Note: the PDK is modified. The flow below ran on ASAP7 with modified .lib files, in which the cells' delays, pin capacitances and power were randomly rescaled. The results are therefore not those of the original ASAP7. The other PDK files (.lef, .gds, wire RC) are unchanged.

## config.mk

```make
export PLATFORM = asap7
export DESIGN_NAME = phys_tag_reclaim
export DESIGN_NICKNAME = d
export VERILOG_FILES = /design/src/rtl/rename_pkg.sv /design/src/rtl/tag_pend_queue.sv /design/src/rtl/phys_tag_reclaim.sv
export SDC_FILE = /design/constraint.sdc
export NUM_CORES = 1
export LEC_CHECK = 0
export ABC_AREA = 1
export BUFFER_PORTS_ARGS = -buffer_cell BUFx2_ASAP7_75t_R
export CAP_MARGIN = 15
export CORE_UTILIZATION = 67
export CORNER = WC
export DETAILED_ROUTE_END_ITERATION = 16
export GPL_TIMING_DRIVEN = 0
export PLACE_DENSITY = 0.91
export SLEW_MARGIN = 20
export SYNTH_ARGS = -nofsm -noshare
export SYNTH_HDL_FRONTEND = slang
export SYNTH_SLANG_ARGS = --single-unit
export TNS_END_PERCENT = 1
export WC_NLDM_LIB_FILES = /design/modified/asap7sc7p5t_AO_RVT_SS_nldm_211120.lib /design/modified/asap7sc7p5t_INVBUF_RVT_SS_nldm_220122.lib /design/modified/asap7sc7p5t_OA_RVT_SS_nldm_211120.lib /design/modified/asap7sc7p5t_SIMPLE_RVT_SS_nldm_211120.lib /design/modified/asap7sc7p5t_SEQ_RVT_SS_nldm_220123.lib
```

## constraint.sdc

```tcl
# times in ps, capacitances in fF
create_clock -name clk -period 1820 [get_ports clk]
set_clock_uncertainty 10 [all_clocks]
set_input_delay 91 -clock clk [delete_from_list [all_inputs] [get_ports clk]]
set_output_delay 91 -clock clk [all_outputs]
set_load 1 [all_outputs]
```

## src/rtl/rename_pkg.sv

```systemverilog
// Shared rename-side definitions: physical tag sizing, the reset mapping
// boundary and the reclaim FSM state encoding.
package rename_pkg;

    localparam int NUM_PHYS  = 128;
    localparam int ARCH_REGS = 32;
    localparam int TAG_W     = $clog2(NUM_PHYS) + 1;

    typedef logic [TAG_W-1:0] phys_tag_t;

    typedef enum logic {
        INIT = 1'b0,
        RUN  = 1'b1
    } state_t;

endpackage

```

## src/rtl/tag_pend_queue.sv

```systemverilog
// Two-in / one-out circular buffer of freed physical tags. The owner guarantees
// it never pushes past DEPTH entries and never pops when empty.
module tag_pend_queue
    import rename_pkg::*;
#(
    parameter  int DEPTH = 8,
    parameter  int TAG_W = rename_pkg::TAG_W,
    localparam int CNT_W = $clog2(DEPTH) + 1
) (
    input  logic             clk,
    input  logic             reset,
    input  logic [1:0]       i_push,
    input  logic [TAG_W-1:0] i_tag_0,
    input  logic [TAG_W-1:0] i_tag_1,
    input  logic             i_pop,
    output logic [CNT_W-1:0] o_count,
    output logic [TAG_W-1:0] o_head
);

    localparam int PTR_W = $clog2(DEPTH);

    logic [TAG_W-1:0] r_mem [DEPTH];
    logic [PTR_W-1:0] r_rd_ptr;
    logic [PTR_W-1:0] r_wr_ptr;
    logic [CNT_W-1:0] r_count;

    logic [PTR_W-1:0] w_wr_ptr_1;
    logic [CNT_W-1:0] w_n_in;

    // Slot 1 lands right behind slot 0 when both are pushed, else in slot 0's place.
    assign w_wr_ptr_1 = r_wr_ptr + PTR_W'(i_push[0]);
    assign w_n_in     = CNT_W'(i_push[0]) + CNT_W'(i_push[1]);

    always_ff @(posedge clk) begin
        if (i_push[0]) r_mem[r_wr_ptr]   <= i_tag_0;
        if (i_push[1]) r_mem[w_wr_ptr_1] <= i_tag_1;
    end

    always_ff @(posedge clk) begin
        if (reset) begin
            r_rd_ptr <= '0;
            r_wr_ptr <= '0;
            r_count  <= '0;
        end else begin
            r_wr_ptr <= r_wr_ptr + PTR_W'(w_n_in);
            if (i_pop) r_rd_ptr <= r_rd_ptr + PTR_W'(1);
            r_count  <= r_count + w_n_in - CNT_W'(i_pop);
        end
    end

    assign o_count = r_count;
    assign o_head  = r_mem[r_rd_ptr];

endmodule

```

## src/rtl/phys_tag_reclaim.sv

```systemverilog
// Write-side companion of the physical free list: seeds unmapped tags after
// reset, then buffers retired tags and streams them into tag_fifo under credit.
module phys_tag_reclaim
    import rename_pkg::*;
#(
    parameter  int NUM_PHYS   = rename_pkg::NUM_PHYS,
    parameter  int ARCH_REGS  = rename_pkg::ARCH_REGS,
    parameter  int PEND_DEPTH = 8,
    localparam int TAG_W      = $clog2(NUM_PHYS) + 1
) (
    input  logic             clk,
    input  logic             reset,
    input  logic [1:0]       i_retire_valid,
    input  logic [TAG_W-1:0] i_retire_tag_0,
    input  logic [TAG_W-1:0] i_retire_tag_1,
    output logic             o_retire_ready,
    input  logic [TAG_W-1:0] i_freespace,
    output logic             o_write_tag,
    output logic [TAG_W-1:0] o_write_tag_source,
    output logic             o_init_done,
    output logic             o_overflow_err
);

    localparam int CNT_W = $clog2(PEND_DEPTH) + 1;

    state_t           r_state;
    logic [TAG_W-1:0] r_seed;
    logic             r_write_tag;
    logic [TAG_W-1:0] r_write_src;
    logic             r_init_done;
    logic             r_overflow;
    logic             r_retire_ready;

    state_t           w_state_next;
    logic [TAG_W-1:0] w_seed_next;
    logic             w_write_next;
    logic [TAG_W-1:0] w_src_next;
    logic             w_init_done_next;
    logic             w_overflow_next;
    logic             w_ready_next;

    logic             w_credit;
    logic [1:0]       w_push;
    logic             w_pop;
    logic [CNT_W-1:0] w_count;
    logic [CNT_W-1:0] w_count_next;
    logic [TAG_W-1:0] w_head;

    // Credit discounts a write issued last edge that tag_fifo has not yet reflected.
    assign w_credit     = i_freespace > TAG_W'(r_write_tag);
    assign w_push       = i_retire_valid & {2{r_retire_ready}};
    assign w_pop        = (r_state == RUN) && (w_count != '0) && w_credit;
    assign w_count_next = w_count + CNT_W'(w_push[0]) + CNT_W'(w_push[1]) - CNT_W'(w_pop);

    tag_pend_queue #(
        .DEPTH (PEND_DEPTH),
        .TAG_W (TAG_W)
    ) u_pend_queue (
        .clk     (clk),
        .reset   (reset),
        .i_push  (w_push),
        .i_tag_0 (i_retire_tag_0),
        .i_tag_1 (i_retire_tag_1),
        .i_pop   (w_pop),
        .o_count (w_count),
        .o_head  (w_head)
    );

    always_comb begin
        w_state_next     = r_state;
        w_seed_next      = r_seed;
        w_write_next     = 1'b0;
        w_src_next       = r_write_src;
        w_init_done_next = r_init_done;
        w_overflow_next  = r_overflow | ((|i_retire_valid) & ~r_retire_ready);
        // Ready is withheld for the edge that leaves INIT so it rises one cycle after init_done.
        w_ready_next     = (r_state == RUN) && (w_count_next <= CNT_W'(PEND_DEPTH - 2));

        case (r_state)
            INIT: begin
                if (w_credit) begin
                    w_write_next = 1'b1;
                    w_src_next   = r_seed;
                    w_seed_next  = r_seed + TAG_W'(1);
                    if (r_seed == TAG_W'(NUM_PHYS - 1)) begin
                        w_state_next     = RUN;
                        w_init_done_next = 1'b1;
                    end
                end
            end
            RUN: begin
                if (w_pop) begin
                    w_write_next = 1'b1;
                    w_src_next   = w_head;
                end
            end
            default: w_state_next = INIT;
        endcase
    end

    always_ff @(posedge clk) begin
        if (reset) begin
            r_state        <= INIT;
            r_seed         <= TAG_W'(ARCH_REGS);
            r_write_tag    <= 1'b0;
            r_write_src    <= '0;
            r_init_done    <= 1'b0;
            r_overflow     <= 1'b0;
            r_retire_ready <= 1'b0;
        end else begin
            r_state        <= w_state_next;
            r_seed         <= w_seed_next;
            r_write_tag    <= w_write_next;
            r_write_src    <= w_src_next;
            r_init_done    <= w_init_done_next;
            r_overflow     <= w_overflow_next;
            r_retire_ready <= w_ready_next;
        end
    end

    assign o_retire_ready     = r_retire_ready;
    assign o_write_tag        = r_write_tag;
    assign o_write_tag_source = r_write_src;
    assign o_init_done        = r_init_done;
    assign o_overflow_err     = r_overflow;

endmodule
```

## asap7_excerpts/config.mk

```make
# Excerpt of asap7/config.mk
# A value set with ?= is a default, which the design's own settings replace.
export DONT_USE_CELLS          = *x1p*_ASAP7* *xp*_ASAP7*
export DONT_USE_CELLS          += SDF* ICG*
export PLACE_DENSITY ?= 0.60
export MIN_ROUTING_LAYER       ?= M2
export MIN_CLK_ROUTING_LAYER   ?= M4
export MAX_ROUTING_LAYER       ?= M7
```

## asap7_excerpts/tech.lef

```lef
# Excerpt of asap7/lef/asap7_tech_1x_201209.lef
LAYER M1
  TYPE ROUTING ;
  DIRECTION VERTICAL ;
  PITCH 0.036 ;
  WIDTH 0.018 ;
END M1
LAYER M2
  TYPE ROUTING ;
  DIRECTION HORIZONTAL ;
  WIDTH 0.018 ;
  PITCH 0.045 0.036 ;
END M2
LAYER M3
  TYPE ROUTING ;
  DIRECTION VERTICAL ;
  PITCH 0.036 ;
  WIDTH 0.018 ;
END M3
LAYER M4
  TYPE ROUTING ;
  DIRECTION HORIZONTAL ;
  PITCH 0.048 ;
  WIDTH 0.024 ;
END M4
LAYER M5
  TYPE ROUTING ;
  DIRECTION VERTICAL ;
  PITCH 0.048 ;
  WIDTH 0.024 ;
END M5
LAYER M6
  TYPE ROUTING ;
  DIRECTION HORIZONTAL ;
  PITCH 0.064 ;
  WIDTH 0.032 ;
END M6
LAYER M7
  TYPE ROUTING ;
  DIRECTION VERTICAL ;
  PITCH 0.064 ;
  WIDTH 0.032 ;
  TYPE ROUTING ;
  DIRECTION VERTICAL ;
END M7
# Excerpt of asap7/lef/asap7sc7p5t_28_R_1x_220121a.lef
SITE asap7sc7p5t
  CLASS CORE ;
  SIZE 0.054 BY 0.270 ;
END asap7sc7p5t
```

## asap7_excerpts/setRC.tcl

```tcl
# Excerpt of asap7/setRC.tcl
# Resistance in kohm and capacitance in fF, per um of wire. Final timing uses extracted values instead.
set_layer_rc -layer M2 -resistance 4.62311E-02 -capacitance 1.84542E-01
set_layer_rc -layer M3 -resistance 3.63251E-02 -capacitance 1.53955E-01
set_layer_rc -layer M4 -resistance 2.03083E-02 -capacitance 1.89434E-01
set_layer_rc -layer M5 -resistance 1.93005E-02 -capacitance 1.71593E-01
set_layer_rc -layer M6 -resistance 1.18619E-02 -capacitance 1.76146E-01
set_layer_rc -layer M7 -resistance 1.25311E-02 -capacitance 1.47030E-01
set_wire_rc -signal -resistance 3.23151E-02 -capacitance 1.73323E-01
set_wire_rc -clock -resistance 5.13971E-02 -capacitance 1.44549E-01
```

## asap7_excerpts/modified/cells.lib

```liberty
/* modified .lib: these are not the original PDK's values */
/* Excerpt of the modified library that the flow read. It holds, for a selection of cell families,
   the type with the most instances after synthesis (run 1). Some cells of the worst setup path
   after synthesis (run 1) are included. Delay tables are given for some arcs of that path, cut to
   the rows and columns near its slews and loads. Where several tables fit an arc's edges, the
   slowest sets its delay; tables that set no delay on this path are left out. Further tables are
   examples, with their first few index points only. All files have the units and conditions of the
   first. Everything else is left out. */
/* /design/modified/asap7sc7p5t_AO_RVT_SS_nldm_211120.lib (modified) */
library (asap7sc7p5t_AO_RVT_SS_nldm_211120) {
  delay_model : table_lookup;
  capacitive_load_unit (1,ff);
  leakage_power_unit : "1pW";
  time_unit : "1ps";
  voltage_unit : "1V";
  input_threshold_pct_fall : 50;
  input_threshold_pct_rise : 50;
  nom_voltage : 0.63;
  output_threshold_pct_fall : 50;
  output_threshold_pct_rise : 50;
  slew_lower_threshold_pct_fall : 10;
  slew_lower_threshold_pct_rise : 10;
  slew_upper_threshold_pct_fall : 90;
  slew_upper_threshold_pct_rise : 90;
  lu_table_template (delay_template_7x7_x1) {
    variable_1 : input_net_transition;
    variable_2 : total_output_net_capacitance;
  }
  cell (AO21x1_ASAP7_75t_R) {
    area : 0.08748;
    leakage_power () {
      value : 1451.97;
    }
    pin (Y) {
      direction : output;
      function : "(A1 * A2) + (B)";
      timing () {
        related_pin : "A1";
        timing_sense : positive_unate;
        timing_type : combinational;
        cell_rise (delay_template_7x7_x1) {
          index_1 ("5, 10, 20");
          index_2 ("0.72, 1.44, 2.88");
          values ( \
            "38.758, 47.0055, 62.2005", \
            "40.7414, 48.9937, 64.1866", \
            "44.5775, 52.776, 67.9738" \
          );
        }
      }
    }
    pin (A1) {
      direction : input;
      capacitance : 0.648278;
    }
    pin (A2) {
      direction : input;
      capacitance : 0.665598;
    }
    pin (B) {
      direction : input;
      capacitance : 0.666718;
    }
  }
}
/* /design/modified/asap7sc7p5t_INVBUF_RVT_SS_nldm_220122.lib (modified) */
library (asap7sc7p5t_INVBUF_RVT_SS_nldm_211120) {
  lu_table_template (delay_template_7x7_x1) {
    variable_1 : input_net_transition;
    variable_2 : total_output_net_capacitance;
  }
  cell (BUFx2_ASAP7_75t_R) {
    area : 0.0729;
    leakage_power () {
      value : 2376.23;
    }
    pin (Y) {
      direction : output;
      function : "A";
      timing () {
        related_pin : "A";
        timing_sense : positive_unate;
        timing_type : combinational;
        cell_rise (delay_template_7x7_x1) {
          index_1 ("5, 10, 20");
          index_2 ("1.44, 2.88, 5.76");
          values ( \
            "35.1462, 42.7749, 56.6862", \
            "37.878, 45.5409, 59.309", \
            "43.0517, 50.6454, 64.5695" \
          );
        }
      }
    }
    pin (A) {
      direction : input;
      capacitance : 0.46598;
    }
  }
  cell (INVx1_ASAP7_75t_R) {
    area : 0.04374;
    leakage_power () {
      value : 502.082;
    }
    pin (Y) {
      direction : output;
      function : "!A";
      timing () {
        related_pin : "A";
        timing_sense : negative_unate;
        timing_type : combinational;
        cell_rise (delay_template_7x7_x1) {
          index_1 ("20, 40, 80");
          index_2 ("1.44, 2.88");
          values ( \
            "28.4409, 41.6282", \
            "38.0932, 52.4062", \
            "51.1221, 70.8921" \
          );
        }
      }
    }
    pin (A) {
      direction : input;
      capacitance : 0.491951;
    }
  }
}
/* /design/modified/asap7sc7p5t_OA_RVT_SS_nldm_211120.lib (modified) */
library (asap7sc7p5t_OA_RVT_SS_nldm_211120) {
  lu_table_template (delay_template_7x7_x1) {
    variable_1 : input_net_transition;
    variable_2 : total_output_net_capacitance;
  }
  cell (OAI21x1_ASAP7_75t_R) {
    area : 0.11664;
    leakage_power () {
      value : 1565.55;
    }
    pin (Y) {
      direction : output;
      function : "(!A1 * !A2) + (!B)";
      timing () {
        related_pin : "A1";
        timing_sense : negative_unate;
        timing_type : combinational;
        cell_rise (delay_template_7x7_x1) {
          index_1 ("10, 20, 40");
          index_2 ("2.88, 5.76");
          values ( \
            "44.4598, 71.1213", \
            "48.9189, 75.6366", \
            "57.8472, 84.7637" \
          );
        }
      }
    }
    pin (A1) {
      direction : input;
      capacitance : 0.98711;
    }
    pin (A2) {
      direction : input;
      capacitance : 0.839392;
    }
    pin (B) {
      direction : input;
      capacitance : 1.12086;
    }
  }
}
/* /design/modified/asap7sc7p5t_SIMPLE_RVT_SS_nldm_211120.lib (modified) */
library (asap7sc7p5t_SIMPLE_RVT_SS_nldm_211120) {
  lu_table_template (delay_template_7x7_x1) {
    variable_1 : input_net_transition;
    variable_2 : total_output_net_capacitance;
  }
  power_lut_template (power_template_7x7_x1) {
    variable_1 : input_transition_time;
    variable_2 : total_output_net_capacitance;
  }
  cell (AND3x1_ASAP7_75t_R) {
    area : 0.08748;
    leakage_power () {
      value : 1417.33;
    }
    pin (Y) {
      direction : output;
      function : "(A * B * C)";
      timing () {
        related_pin : "A";
        timing_sense : positive_unate;
        timing_type : combinational;
        cell_rise (delay_template_7x7_x1) {
          index_1 ("5, 10, 20");
          index_2 ("0.72, 1.44, 2.88");
          values ( \
            "55.988, 66.173, 83.8425", \
            "58.1014, 68.2264, 85.9464", \
            "62.9457, 73.1005, 90.808" \
          );
        }
      }
    }
    pin (A) {
      direction : input;
      capacitance : 0.482828;
    }
    pin (B) {
      direction : input;
      capacitance : 0.449797;
    }
    pin (C) {
      direction : input;
      capacitance : 0.449102;
    }
  }
  cell (FAx1_ASAP7_75t_R) {
    area : 0.20412;
    leakage_power () {
      value : 2356.74;
    }
    pin (CON) {
      direction : output;
      function : "(!A * !B) + (!A * !CI) + (!B * !CI)";
      timing () {
        related_pin : "B";
        timing_sense : negative_unate;
        timing_type : combinational;
        when : "(A * !CI)";
        cell_fall (delay_template_7x7_x1) {
          index_1 ("40, 80");
          index_2 ("1.44, 2.88");
          values ( \
            "60.4345, 79.6657", \
            "79.3391, 100.464" \
          );
        }
      }
    }
    pin (SN) {
      direction : output;
      function : "(A * B * !CI) + (A * !B * CI) + (!A * B * CI) + (!A * !B * !CI)";
    }
    pin (A) {
      direction : input;
      capacitance : 2.08496;
    }
    pin (B) {
      direction : input;
      capacitance : 2.28131;
    }
    pin (CI) {
      direction : input;
      capacitance : 1.73116;
    }
  }
  cell (NAND2x1_ASAP7_75t_R) {
    area : 0.08748;
    leakage_power () {
      value : 989.303;
    }
    pin (Y) {
      direction : output;
      function : "(!A) + (!B)";
      timing () {
        related_pin : "B";
        timing_sense : negative_unate;
        timing_type : combinational;
        cell_fall (delay_template_7x7_x1) {
          index_1 ("40, 80, 160, 320");
          index_2 ("0.72, 1.44, 2.88");
          values ( \
            "17.2698, 22.2072, 29.98", \
            "22.1065, 28.8795, 39.6276", \
            "27.8054, 37.2712, 52.0323", \
            "33.957, 46.8619, 67.384" \
          );
        }
      }
      internal_power () {
        related_pin : "B";
        rise_power (power_template_7x7_x1) {
          index_1 ("5, 10, 20");
          index_2 ("0.72, 1.44, 2.88");
          values ( \
            "0.143996, 0.1485, 0.151776", \
            "0.138082, 0.143721, 0.147627", \
            "0.133489, 0.136531, 0.142226" \
          );
        }
      }
    }
    pin (A) {
      direction : input;
      capacitance : 0.934148;
    }
    pin (B) {
      direction : input;
      capacitance : 0.933688;
    }
  }
  cell (NOR2x1_ASAP7_75t_R) {
    area : 0.08748;
    leakage_power () {
      value : 1852.97;
    }
    pin (Y) {
      direction : output;
      function : "(!A * !B)";
      timing () {
        related_pin : "A";
        timing_sense : negative_unate;
        timing_type : combinational;
        cell_rise (delay_template_7x7_x1) {
          index_1 ("20, 40");
          index_2 ("0.72, 1.44");
          values ( \
            "20.9785, 26.3589", \
            "25.4171, 31.8157" \
          );
        }
      }
      internal_power () {
        related_pin : "B";
        rise_power (power_template_7x7_x1) {
          index_1 ("5, 10");
          index_2 ("0.72, 1.44");
          values ( \
            "0.136088, 0.138068", \
            "0.132439, 0.134815" \
          );
        }
      }
    }
    pin (A) {
      direction : input;
      capacitance : 0.940205;
    }
    pin (B) {
      direction : input;
      capacitance : 0.955654;
    }
  }
  cell (OR3x1_ASAP7_75t_R) {
    area : 0.08748;
    leakage_power () {
      value : 1706.47;
    }
    pin (Y) {
      direction : output;
      function : "(A) + (B) + (C)";
      timing () {
        related_pin : "A";
        timing_sense : positive_unate;
        timing_type : combinational;
        cell_fall (delay_template_7x7_x1) {
          index_1 ("20, 40, 80");
          index_2 ("0.72, 1.44, 2.88");
          values ( \
            "49.7107, 56.0645, 66.4378", \
            "56.086, 62.4003, 72.7797", \
            "66.9154, 73.762, 84.3764" \
          );
        }
      }
    }
    pin (A) {
      direction : input;
      capacitance : 0.52172;
    }
    pin (B) {
      direction : input;
      capacitance : 0.485358;
    }
    pin (C) {
      direction : input;
      capacitance : 0.485853;
    }
  }
  cell (XNOR2x2_ASAP7_75t_R) {
    area : 0.16038;
    pin (Y) {
      direction : output;
      function : "(A * B) + (!A * !B)";
      timing () {
        related_pin : "A";
        timing_sense : negative_unate;
        timing_type : combinational;
        when : "!B";
        cell_fall (delay_template_7x7_x1) {
          index_1 ("80, 160");
          index_2 ("1.44, 2.88, 5.76");
          values ( \
            "107.822, 116.323, 130.003", \
            "127.469, 135.892, 149.594" \
          );
        }
      }
    }
    pin (A) {
      direction : input;
      capacitance : 1.19089;
    }
    pin (B) {
      direction : input;
      capacitance : 1.1336;
    }
  }
  cell (XOR2x2_ASAP7_75t_R) {
    area : 0.16038;
    leakage_power () {
      value : 4311.9;
    }
    pin (Y) {
      direction : output;
      function : "(A * !B) + (!A * B)";
    }
    pin (A) {
      direction : input;
      capacitance : 1.11838;
    }
    pin (B) {
      direction : input;
      capacitance : 1.18953;
    }
  }
}
/* /design/modified/asap7sc7p5t_SEQ_RVT_SS_nldm_220123.lib (modified) */
library (asap7sc7p5t_SEQ_RVT_SS_nldm_220123) {
  lu_table_template (delay_template_7x7) {
    variable_1 : input_net_transition;
    variable_2 : total_output_net_capacitance;
  }
  power_lut_template (passive_power_template_7x1) {
    variable_1 : input_transition_time;
  }
  cell (DFFHQNx1_ASAP7_75t_R) {
    area : 0.2916;
    leakage_power () {
      value : 2361.18;
    }
    pin (QN) {
      direction : output;
      function : "IQN";
      timing () {
        related_pin : "CLK";
        timing_sense : non_unate;
        timing_type : rising_edge;
        cell_rise (delay_template_7x7) {
          index_1 ("5, 10, 20");
          index_2 ("2.88, 5.76");
          values ( \
            "138.023, 170.745", \
            "140.824, 173.541", \
            "146.514, 179.244" \
          );
        }
      }
    }
    pin (CLK) {
      direction : input;
      capacitance : 0.576163;
      internal_power () {
        when : "(!D * !QN)";
        fall_power (passive_power_template_7x1) {
          index_1 ("5, 10, 20");
          values ( \
            "0.320424, 0.318931, 0.316022" \
          );
        }
      }
    }
    pin (D) {
      direction : input;
      capacitance : 0.676897;
    }
    ff (IQN,IQNN) {
      clocked_on : "CLK";
      next_state : "!D";
    }
  }
}
```

Results with the modified .lib:
### Cells and area after synthesis (run 1), for the excerpt's cell types

Instances and area:

| cell type | number | total area (um^2) |
|---|---|---|
| NAND2x1 | 226 | 19.770 |
| NOR2x1 | 154 | 13.472 |
| INVx1 | 135 | 5.905 |
| DFFHQNx1 | 98 | 28.577 |
| OR3x1 | 24 | 2.100 |
| BUFx2 | 24 | 1.750 |
| OAI21x1 | 9 | 1.050 |
| XOR2x2 | 5 | 0.802 |
| AND3x1 | 4 | 0.350 |
| AO21x1 | 4 | 0.350 |
| FAx1 | 2 | 0.408 |
| XNOR2x2 | 2 | 0.321 |
| types not in the excerpt (20) | 219 | 33.534 |
| all cells | 906 | 108.388 |

### Worst setup path after synthesis (run 1), arc by arc

OpenSTA, ideal clock, no wires.

| start of the path | value |
|---|---|
| kind | register to register |
| clock arrival at the launching flip-flop | 0.0 ps |

Arcs:

| cell type | arc | edge in and out | slew at the input (ps) | fanout | load capacitance (fF) | cell delay (ps) | arrival at the output (ps) |
|---|---|---|---|---|---|---|---|
| DFFHQNx1 | CLK->QN | rise->rise | 0.0 | 4 | 3.55 | 142.8 | 142.8 |
| NAND2x1 | B->Y | rise->fall | 105.0 | 1 | 0.98 | 26.6 | 169.4 |
| OAI21x1 | A1->Y | fall->rise | 32.4 | 5 | 3.86 | 63.5 | 233.0 |
| INVx1 | A->Y | rise->fall | 98.7 | 3 | 3.29 | 71.7 | 304.7 |
| NAND3x1 | C->Y | fall->rise | 78.3 | 1 | 1.18 | 47.8 | 352.5 |
| NAND3x1 | B->Y | rise->fall | 49.3 | 2 | 1.39 | 24.2 | 376.7 |
| INVx1 | A->Y | fall->rise | 31.6 | 1 | 2.28 | 42.1 | 418.8 |
| FAx1 | B->CON | rise->fall | 56.5 | 1 | 2.28 | 79.9 | 498.7 |
| FAx1 | B->CON | fall->rise | 101.8 | 1 | 1.19 | 95.8 | 594.6 |
| XNOR2x2 | A->Y | rise->fall | 125.0 | 2 | 1.45 | 119.0 | 713.5 |
| OR3x1 | A->Y | fall->fall | 32.1 | 1 | 0.94 | 55.5 | 769.1 |
| NOR2x1 | A->Y | fall->rise | 25.8 | 1 | 0.68 | 21.9 | 791.0 |

| end of the path | value |
|---|---|
| arrival | 791.0 ps |
| required time | 1,763.6 ps |
| slack | 972.6 ps |

Results with the modified .lib:
==> results.tsv, run 1 <==
stage	metric	value	unit
outcome	outcome	finished clean	
synthesis	synthMostInstantiatedCell	NAND2x1_ASAP7_75t_R	
clock_network	clkLatencyLatePin	154	ps
clock_network	tritoncts_num_sinks	98	
synthesis	mappedNetlistArea	108	µm²
floorplanning	floorplan.die_area	217	µm²
setup_path	timing.critical_path.to_type	flip-flop	
synthesis	yosysSeqAreaShare	26.4	%
flow_run	max_cap_violations	0	
timing	hold_viol	0	
clock_network	max-clock-path-buffers	2	
timing	slew_headroom	19.8	%
grt	first_global_vias	6597	
floorplanning	num_rows	46	
drt	postRouteWirelength	2.03	mm
floorplanning	ios	40	
grt	grt_pass1_wl	3.23	mm
clock_network	cts.root.buffer_cell	BUFx4_ASAP7_75t_R	
min_path	hold_class	primary input to flip-flop	
clock_network	numCtsBuffers	9	
drt	number_of_vias_per_cell	6.67	
setup_path	worst_ep_arrival_time	1041	ps
timing	final_period_demand_of_the_worst_path	916	ps
synthesis	yosys_register_bits	98	
power	worst_ir_drop_vdd	0.338	mV
synthesis	synth.top_cells.by_count	NAND2x1_ASAP7_75t_R, NAND3x1_ASAP7_75t_R, NOR2x1_ASAP7_75t_R	
timing	fin_setup_tns	0	ps
grt	grt_start_max_net_pins	17	
timing	finalSetupViolations	0	
drt	detail_route.drc_violations	0	
synthesis	synth_top_cell_by_area	DFFHQNx1_ASAP7_75t_R	
synthesis	synth.top_cell.area_share	26.4	%
timing	fmaxAchievable	1.09	GHz
power	pwr_density_cell	694	nW/µm²
final_layout	fin_nets	1000	
synthesis	synthesis.instances	906	
grt	grt_overflow	0	
timing	layout_worst_path_cycle_share	50.4	%
synthesis	netlist-cell-type-count	32	
drt	drt-initial-drc-count	142	
synthesis	post_synth.cell_area_avg	0.120	µm²
clock_network	postCtsResizedCells	0	
placement	place.gp.congestion	0.567	
final_layout	stdcell_count	1067	
floorplanning	floorplan.core_area	158	µm²
floorplanning	initial_utilization	68.8	%
synthesis	synth.net_count	936	
final_layout	antenna_cells_inserted	0	
placement	post-dp-hpwl	1.50	mm
synthesis	ys_warn_count	1	
drt	drt.antenna.violating_nets	0	
placement	numPortBuffers	38	
final_layout	post_route_cells_drive_above_1_share	15.0	%
drt	via_count	7122	
synthesis	synth.top_cells.by_area	DFFHQNx1_ASAP7_75t_R, NAND3x1_ASAP7_75t_R, NAND2x1_ASAP7_75t_R, NOR2x1_ASAP7_75t_R, INVx1_ASAP7_75t_R	
setup_path	cp_data_required_time	1945	ps
drt	post_drt_wl_per_cell	1.91	µm
placement	post-place-cells	1042	
synthesis	asyncSetResetFlopFracSynth	0	%
floorplanning	fp.dieW	14.7	µm
clock_network	htreeDepth	3	
setup_path	critPathLaunchType	flip-flop	
timing	transition_at_the_pin_with_the_smallest_max_transition_slack	257	ps
timing	final_max_slew_viol_count	0	
power	p_leak	1330	nW
floorplanning	die_height	14.7	µm
clock_network	clkTransAtPathRegs	77	ps
final_layout	area_growth	8.49	%
clock_network	tritoncts	built	
timing	rsz_0062_raised_after_global_routing	no	
setup_path	cp_max_fo	5	
synthesis	synth_flop_cell	DFFHQNx1_ASAP7_75t_R	
setup_path	crit_type	flip-flop to flip-flop	
drt	detailedRoute.firstPassIterationCount	7	
grt	globalRouteTotalUtil	12.0	%
metrics by stage:
step | total power, mW | setup WS [ps] | instance area (µm²) | hold slack, ps | util (%)
6_report | 0.0817 | 904 | 118 | 6.56 | 74.6
5_1_grt | 0.0841 | 867 | 118 | 1.78 | 74.6
4_1_cts | 0.0812 | 906 | 117 | 3.41 | 74.3
3_5_place_dp | 0.0546 | 918 | 114 | 136 | 72.6
3_3_place_gp | 0.0542 | 933 | 114 | 137 | 72.2
2_1_floorplan | 0.0521 | 973 | 108 | 132 | -
cells by family (layout without fill, tap and decap cells):
kind of cell             Yosys count  in the layout  share of synthesized area, %
AO/OA/AOI/OAI                     17             17                          1.68
XOR/XNOR                           7              7                          1.04
adder cells (fa/ha/maj)            2              2                         0.377
buffers and inverters            183            252                          9.56
flip-flops                        98             98                          26.4
AND/OR/NAND/NOR                  599            599                          61.0
area by class of cell:
cell class                      count  area [µm²]
Buffer                             39        3.81
Sequential cell                    98        28.6
Timing Repair Buffer               53        4.01
Tap cell                           92        2.68
Inverter                          144        6.58
Fill cell                         749        40.0
Clock buffer                       10        1.01
Clock inverter                      6        1.49
Multi-Input combinational cell    625        69.4
worst paths after layout:
check	from	end	slack, ps	cells after the start
worst max-delay path	u_pend_queue.o_count[0]	o_retire_ready	904	11
worst min-delay path	i_retire_valid[0]	o_overflow_err	7	5
worst max register to register	u_pend_queue.o_count[0]	o_retire_ready	904	11
worst min register to register	u_pend_queue.r_mem[3][2]	u_pend_queue.r_mem[3][2]	136	3
timing repair:
| action | 4_1_cts | 5_1_grt |
|---|---|---|
| setup buffers | 0 | 0 |
| hold buffers | 3 | 2 |
| endpoints found under the hold margin | 7 | 2 |
critical path: stages, from the launching register on:
cell	delay [ps]
DFFHQNx1_ASAP7_75t_R	187
NAND2x1_ASAP7_75t_R	30
OAI21x1_ASAP7_75t_R	69
INVx1_ASAP7_75t_R	79
NAND3x1_ASAP7_75t_R	52
NAND3x1_ASAP7_75t_R	26
INVx1_ASAP7_75t_R	44
FAx1_ASAP7_75t_R	87
FAx1_ASAP7_75t_R	105
XNOR2x2_ASAP7_75t_R	122
OR3x1_ASAP7_75t_R	60
NOR2x1_ASAP7_75t_R	25
metal layers:
metal  share of wire [%]  routed length, µm  track usage [%]
M2                    39                798             29.1
M3                    48                983             24.3
M4                    10                207             2.45
M5                   2.2                 44             2.16
M6                     0                  0                0
M7                     0                  0                0
layout by cell type, fill, tap and decap left out, drive strengths merged:
cell type / synthesis / final
OAI21: 9 / 9
CKINVDC: 0 / 4
DFFHQN: 98 / 98
NOR2: 158 / 158
AND3: 4 / 4
XNOR2: 2 / 2
OR2: 1 / 1
AOI21: 1 / 1
NAND2: 234 / 234
OR4: 2 / 2
XOR2: 5 / 5
OA21: 3 / 3
AO21: 4 / 4
INV: 144 / 146
OR3: 24 / 24
NOR3: 17 / 17
NAND3: 157 / 157
AND2: 2 / 2
FA: 2 / 2
BUF: 39 / 102
power breakdown:
part	total [mW]	switching (mW)	internal, mW
clock	0.0282	0.0220	0.00612
sequential	0.0386	0.000676	0.0378
combinational	0.0148	0.00896	0.00478
sequential cells by signal, indices dropped and copies added, names as in the netlist, named ones only:
register and count:
o_write_tag_source 8, o_retire_ready 1, u_pend_queue.r_mem 64, u_pend_queue.r_rd_ptr 3
o_overflow_err 1, r_seed 8, u_pend_queue.o_count 4, o_init_done 1
u_pend_queue.r_wr_ptr 3, r_state 1, o_write_tag 1
Power figures use the tool's default switching activity.
==> run 2: changes to the inputs <==
ABC_AREA = 0   (was 1)
CORE_UTILIZATION = 61   (was 67)
PLACE_DENSITY = 0.85   (was 0.91)
clock period = 920 ps   (was 1820 ps; I/O delays follow)
Results with the modified .lib:
==> run 2 against run 1 <==
- the run now ends with setup timing unresolved
- clock power up 90%
- combinational power down 35%
- core utilization down 5.7 points
- final cell count down 29%
- die area down 20%
- count of clock-buffer cells in the layout up 3
- critical endpoint unchanged
- largest power group unchanged
- via count down 21%
- sequential cell count unchanged
- power up 64%
- critical path depth down 1
- synthesized cell count down 34%
==> results.tsv, run 2 <==
stage	metric	value	unit	change
clock_network	htreeDepth	3		unchanged
timing	transition_at_the_pin_with_the_smallest_max_transition_slack	236	ps	-21.0 ps
synthesis	netlist-cell-type-count	34		+6.3%
synthesis	yosysSeqAreaShare	37.5	%	+11 points
timing	rsz_0062_raised_after_global_routing	yes		
final_layout	filler_cell_count	602		-20%
outcome	violations	setup timing		
floorplanning	floorplan.die_area	173	µm²	-20%
setup_path	r2r.worst_path.cells	10		-1
floorplanning	fp.dieW	13.2	µm	-11%
setup_path	cp_data_required_time	1036	ps	-909 ps
floorplanning	initial_utilization	61.8	%	-7.0 points
timing	layout_setup_ws	-67.3	ps	-971 ps
outcome	outcome	finished, violations left		
setup_path	critPathLaunchType	flip-flop		
final_layout	final_common_cell	DFFHQNx1_ASAP7_75t_R		
synthesis	synthesis.instances	599		-34%
power	power	0.134	mW	+64%
setup_path	max_stage_delay	181	ps	-6 ps
drt	number_of_vias_per_cell	7.49		+12%
min_path	hold_class	primary input to flip-flop		
drt	post_drt_wl_per_cell	2.14	µm	+12%
clock_network	tritoncts	built		
clock_network	postCtsSetupRepairBufs	0		unchanged
min_path	hold_critical_path_endpoint	u_pend_queue.r_mem[1][1]		
clock_network	cts.root.buffer_cell	BUFx4_ASAP7_75t_R		
setup_path	timing.rr.end	o_retire_ready		
timing	hold_slack	7.38	ps	+0.821 ps
floorplanning	num_rows	41		-11%
final_layout	largest_register_ffs	64		unchanged
final_layout	registers.top_by_ff_count	u_pend_queue.r_mem		
clock_network	clkTransAtPathRegs	70	ps	-7 ps
final_layout	post-route-cell-area	84.8	µm²	-28%
synthesis	ys_warn_count	1		unchanged
placement	place.gp.congestion	0.600		+5.8%
timing	layout_worst_path_cycle_share	107	%	+57 points
final_layout	seqCellArea	28.6	µm²	unchanged
flow_run	max_cap_violations	0		unchanged
grt	grt_util_m2	25.4	%	-3.7 points
setup_path	cp_slowest_cell	DFFHQNx1_ASAP7_75t_R		
final_layout	layout.cells.most_common_list	DFFHQNx1_ASAP7_75t_R, INVx1_ASAP7_75t_R, BUFx2_ASAP7_75t_R		
clock_network	max-clock-path-buffers	2		unchanged
timing	slew_headroom	26.3	%	+6.6 points
final_layout	area_growth	11.4	%	
grt	globalRouteTotalUtil	11.4	%	-0.60 points
placement	numPortBuffers	29		-24%
final_layout	post_route_cells_drive_above_1_share	34.2	%	+19 points
clock_network	tritoncts_num_sinks	98		unchanged
timing	finalSetupViolations	1		+1
grt	first_global_vias	5208		-21%
min_path	holdCritStartpoint	i_retire_tag_1[1]		
power	p_leak	1120	nW	-16%
drt	detailedRoute.firstPassIterationCount	4		-3
drt	drt-initial-drc-count	192		+35%
timing	final_period_demand_of_the_worst_path	987	ps	+70.9 ps
synthesis	asyncSetResetFlopFracSynth	0	%	unchanged
timing	hold_viol	0		unchanged
drt	drt.antenna.violating_nets	0		unchanged
setup_path	ordered_cell_list_for_the_critical_path	AND4x1 -> OAI21x1 -> OA211x2 -> AND2x4 -> FAx1 -> FAx1 -> XNOR2x2 -> XNOR2x2 -> AND3x1 -> OA31x2		
power	worst_ir_drop_vdd	1.18	mV	+250%
grt	globalRoutem3Util	23.7	%	-0.60 points
floorplanning	die_height	13.2	µm	-11%
min_path	timing.hold.worst_path_depth	3		-2
synthesis	yosys_register_bits	98		unchanged
synthesis	synth_flop_cell	DFFHQNx1_ASAP7_75t_R		
final_layout	multiInputGateArea	39.9	µm²	-43%
final_layout	antenna_cells_inserted	0		unchanged
grt	globalRoutem4Util	2.52	%	+0.075 points
setup_path	worst_ep_arrival_time	1103	ps	+62 ps
final_layout	fin_nets	699		-30%
power	pwr_density_cell	1580	nW/µm²	+130%
synthesis	synth_top_cell_by_area	DFFHQNx1_ASAP7_75t_R		
synthesis	synth.top_cells.by_area	DFFHQNx1_ASAP7_75t_R, OA211x2_ASAP7_75t_R, NAND2x1_ASAP7_75t_R, AO22x1_ASAP7_75t_R, AO21x1_ASAP7_75t_R		
synthesis	synth.net_count	629		-33%
synthesis	synth.top_cells.by_count	DFFHQNx1_ASAP7_75t_R, INVx1_ASAP7_75t_R, OA211x2_ASAP7_75t_R		
grt	grt_pass1_wl	2.52	mm	-22%
floorplanning	floorplan.core_area	123	µm²	-22%
timing	fmaxAchievable	1.01	GHz	-7.2%
synthesis	synth.top_cell.area_share	37.5	%	+11 points
drt	postRouteWirelength	1.62	mm	-20%
placement	placed_area	80.6	µm²	-30%
grt	grt_start_max_net_pins	15		-2
setup_path	cp_max_fo	4		-1
grt	grt_overflow	0		unchanged
timing	final_max_slew_viol_count	0		unchanged
setup_path	rrSetupSlack	-67	ps	-971 ps
setup_path	crit-reg2reg-launch	u_pend_queue.o_count[2]		
placement	post-dp-hpwl	1.18	mm	-21%
setup_path	timing.critical_path.to_type	flip-flop		
synthesis	post_synth.cell_area_avg	0.127	µm²	+6.2%
setup_path	crit_type	flip-flop to flip-flop		
synthesis	mappedNetlistArea	76.1	µm²	-30%
clock_network	numCtsBuffers	9		unchanged
grt	busiest_layer	M2		
clock_network	clkLatencyLatePin	150	ps	-4 ps
synthesis	synthMostInstantiatedCell	DFFHQNx1_ASAP7_75t_R		
final_layout	core_utilization_of_the_finished_layout	68.9	%	-5.7 points
drt	detail_route.drc_violations	0		unchanged
drt	via_count	5655		-21%
floorplanning	ios	40		unchanged
## run 2: routing by layer
layer,up-vias,routed length [µm]
M2,2969,543
M7,-,0
M6,0,0
M3,424,811
M4,49,212
M5,0,51
M1,2213,-
## run 2: repair_timing
item,in CTS,in global routing
pin swaps,0,0
gates resized for setup,1,1
setup endpoints to repair,1,2
hold buffers,27,3
endpoints found under the hold margin,40,3
## run 2: cell type report
type | count | share of cell area, %
plain buffers | 46 | 4.62
clock buffers | 13 | 1.91
clock inverters | 2 | 0.223
inverters | 87 | 4.59
multi-input cells | 368 | 47.1
flip-flops and latches | 98 | 33.7
well taps | 82 | 2.82
repair buffers | 59 | 5.07
## run 2: stage by stage
step / instances / setup TNS [ps] / setup slack (ps)
after detailed placement: 710 / -62.3 / -62.3
after global routing: 755 / -95.7 / -95.4
after global placement: 710 / -46.3 / -46.3
final: 755 / -67.3 / -67.3
after CTS: 752 / -72.6 / -72.6
after floorplan: 599 / -22.7 / -22.7
## run 2: logic make-up after synthesis
kind of cell / share of synthesized area, %
AND/OR/NAND/NOR: 19.9
flip-flops: 37.5
buffers and inverters: 10.3
XOR/XNOR: 3.16
adder cells (fa/ha/maj): 0.709
AO/OA/AOI/OAI: 28.4
## run 2: power breakdown
part           leakage, nW  switching [mW]  internal [mW]
clock                 38.8          0.0372         0.0165
sequential             207        0.000291         0.0704
combinational          878         0.00563        0.00307
total                 1120          0.0431         0.0899
## run 2: worst max path at each step
| stage | cells after the start | slack, ps | to | start |
|---|---|---|---|---|
| 2_1_floorplan | 10 | -23 | o_retire_ready | u_pend_queue.o_count[2] |
| 3_3_place_gp | 10 | -46 | o_retire_ready | u_pend_queue.o_count[2] |
| 3_5_place_dp | 10 | -62 | o_retire_ready | u_pend_queue.o_count[2] |
| 4_1_cts | 10 | -73 | o_retire_ready | u_pend_queue.o_count[2] |
| 5_1_grt | 10 | -95 | o_retire_ready | o_write_tag |
| 6_report | 10 | -67 | o_retire_ready | u_pend_queue.o_count[2] |
## run 2: critical path, delay by kind of cell (launching register included)
kind	cells	cell delay (ps)
compound gates	3	206
flops	1	181
fa+ha+maj	2	152
xor+xnor	2	163
simple gates	3	250
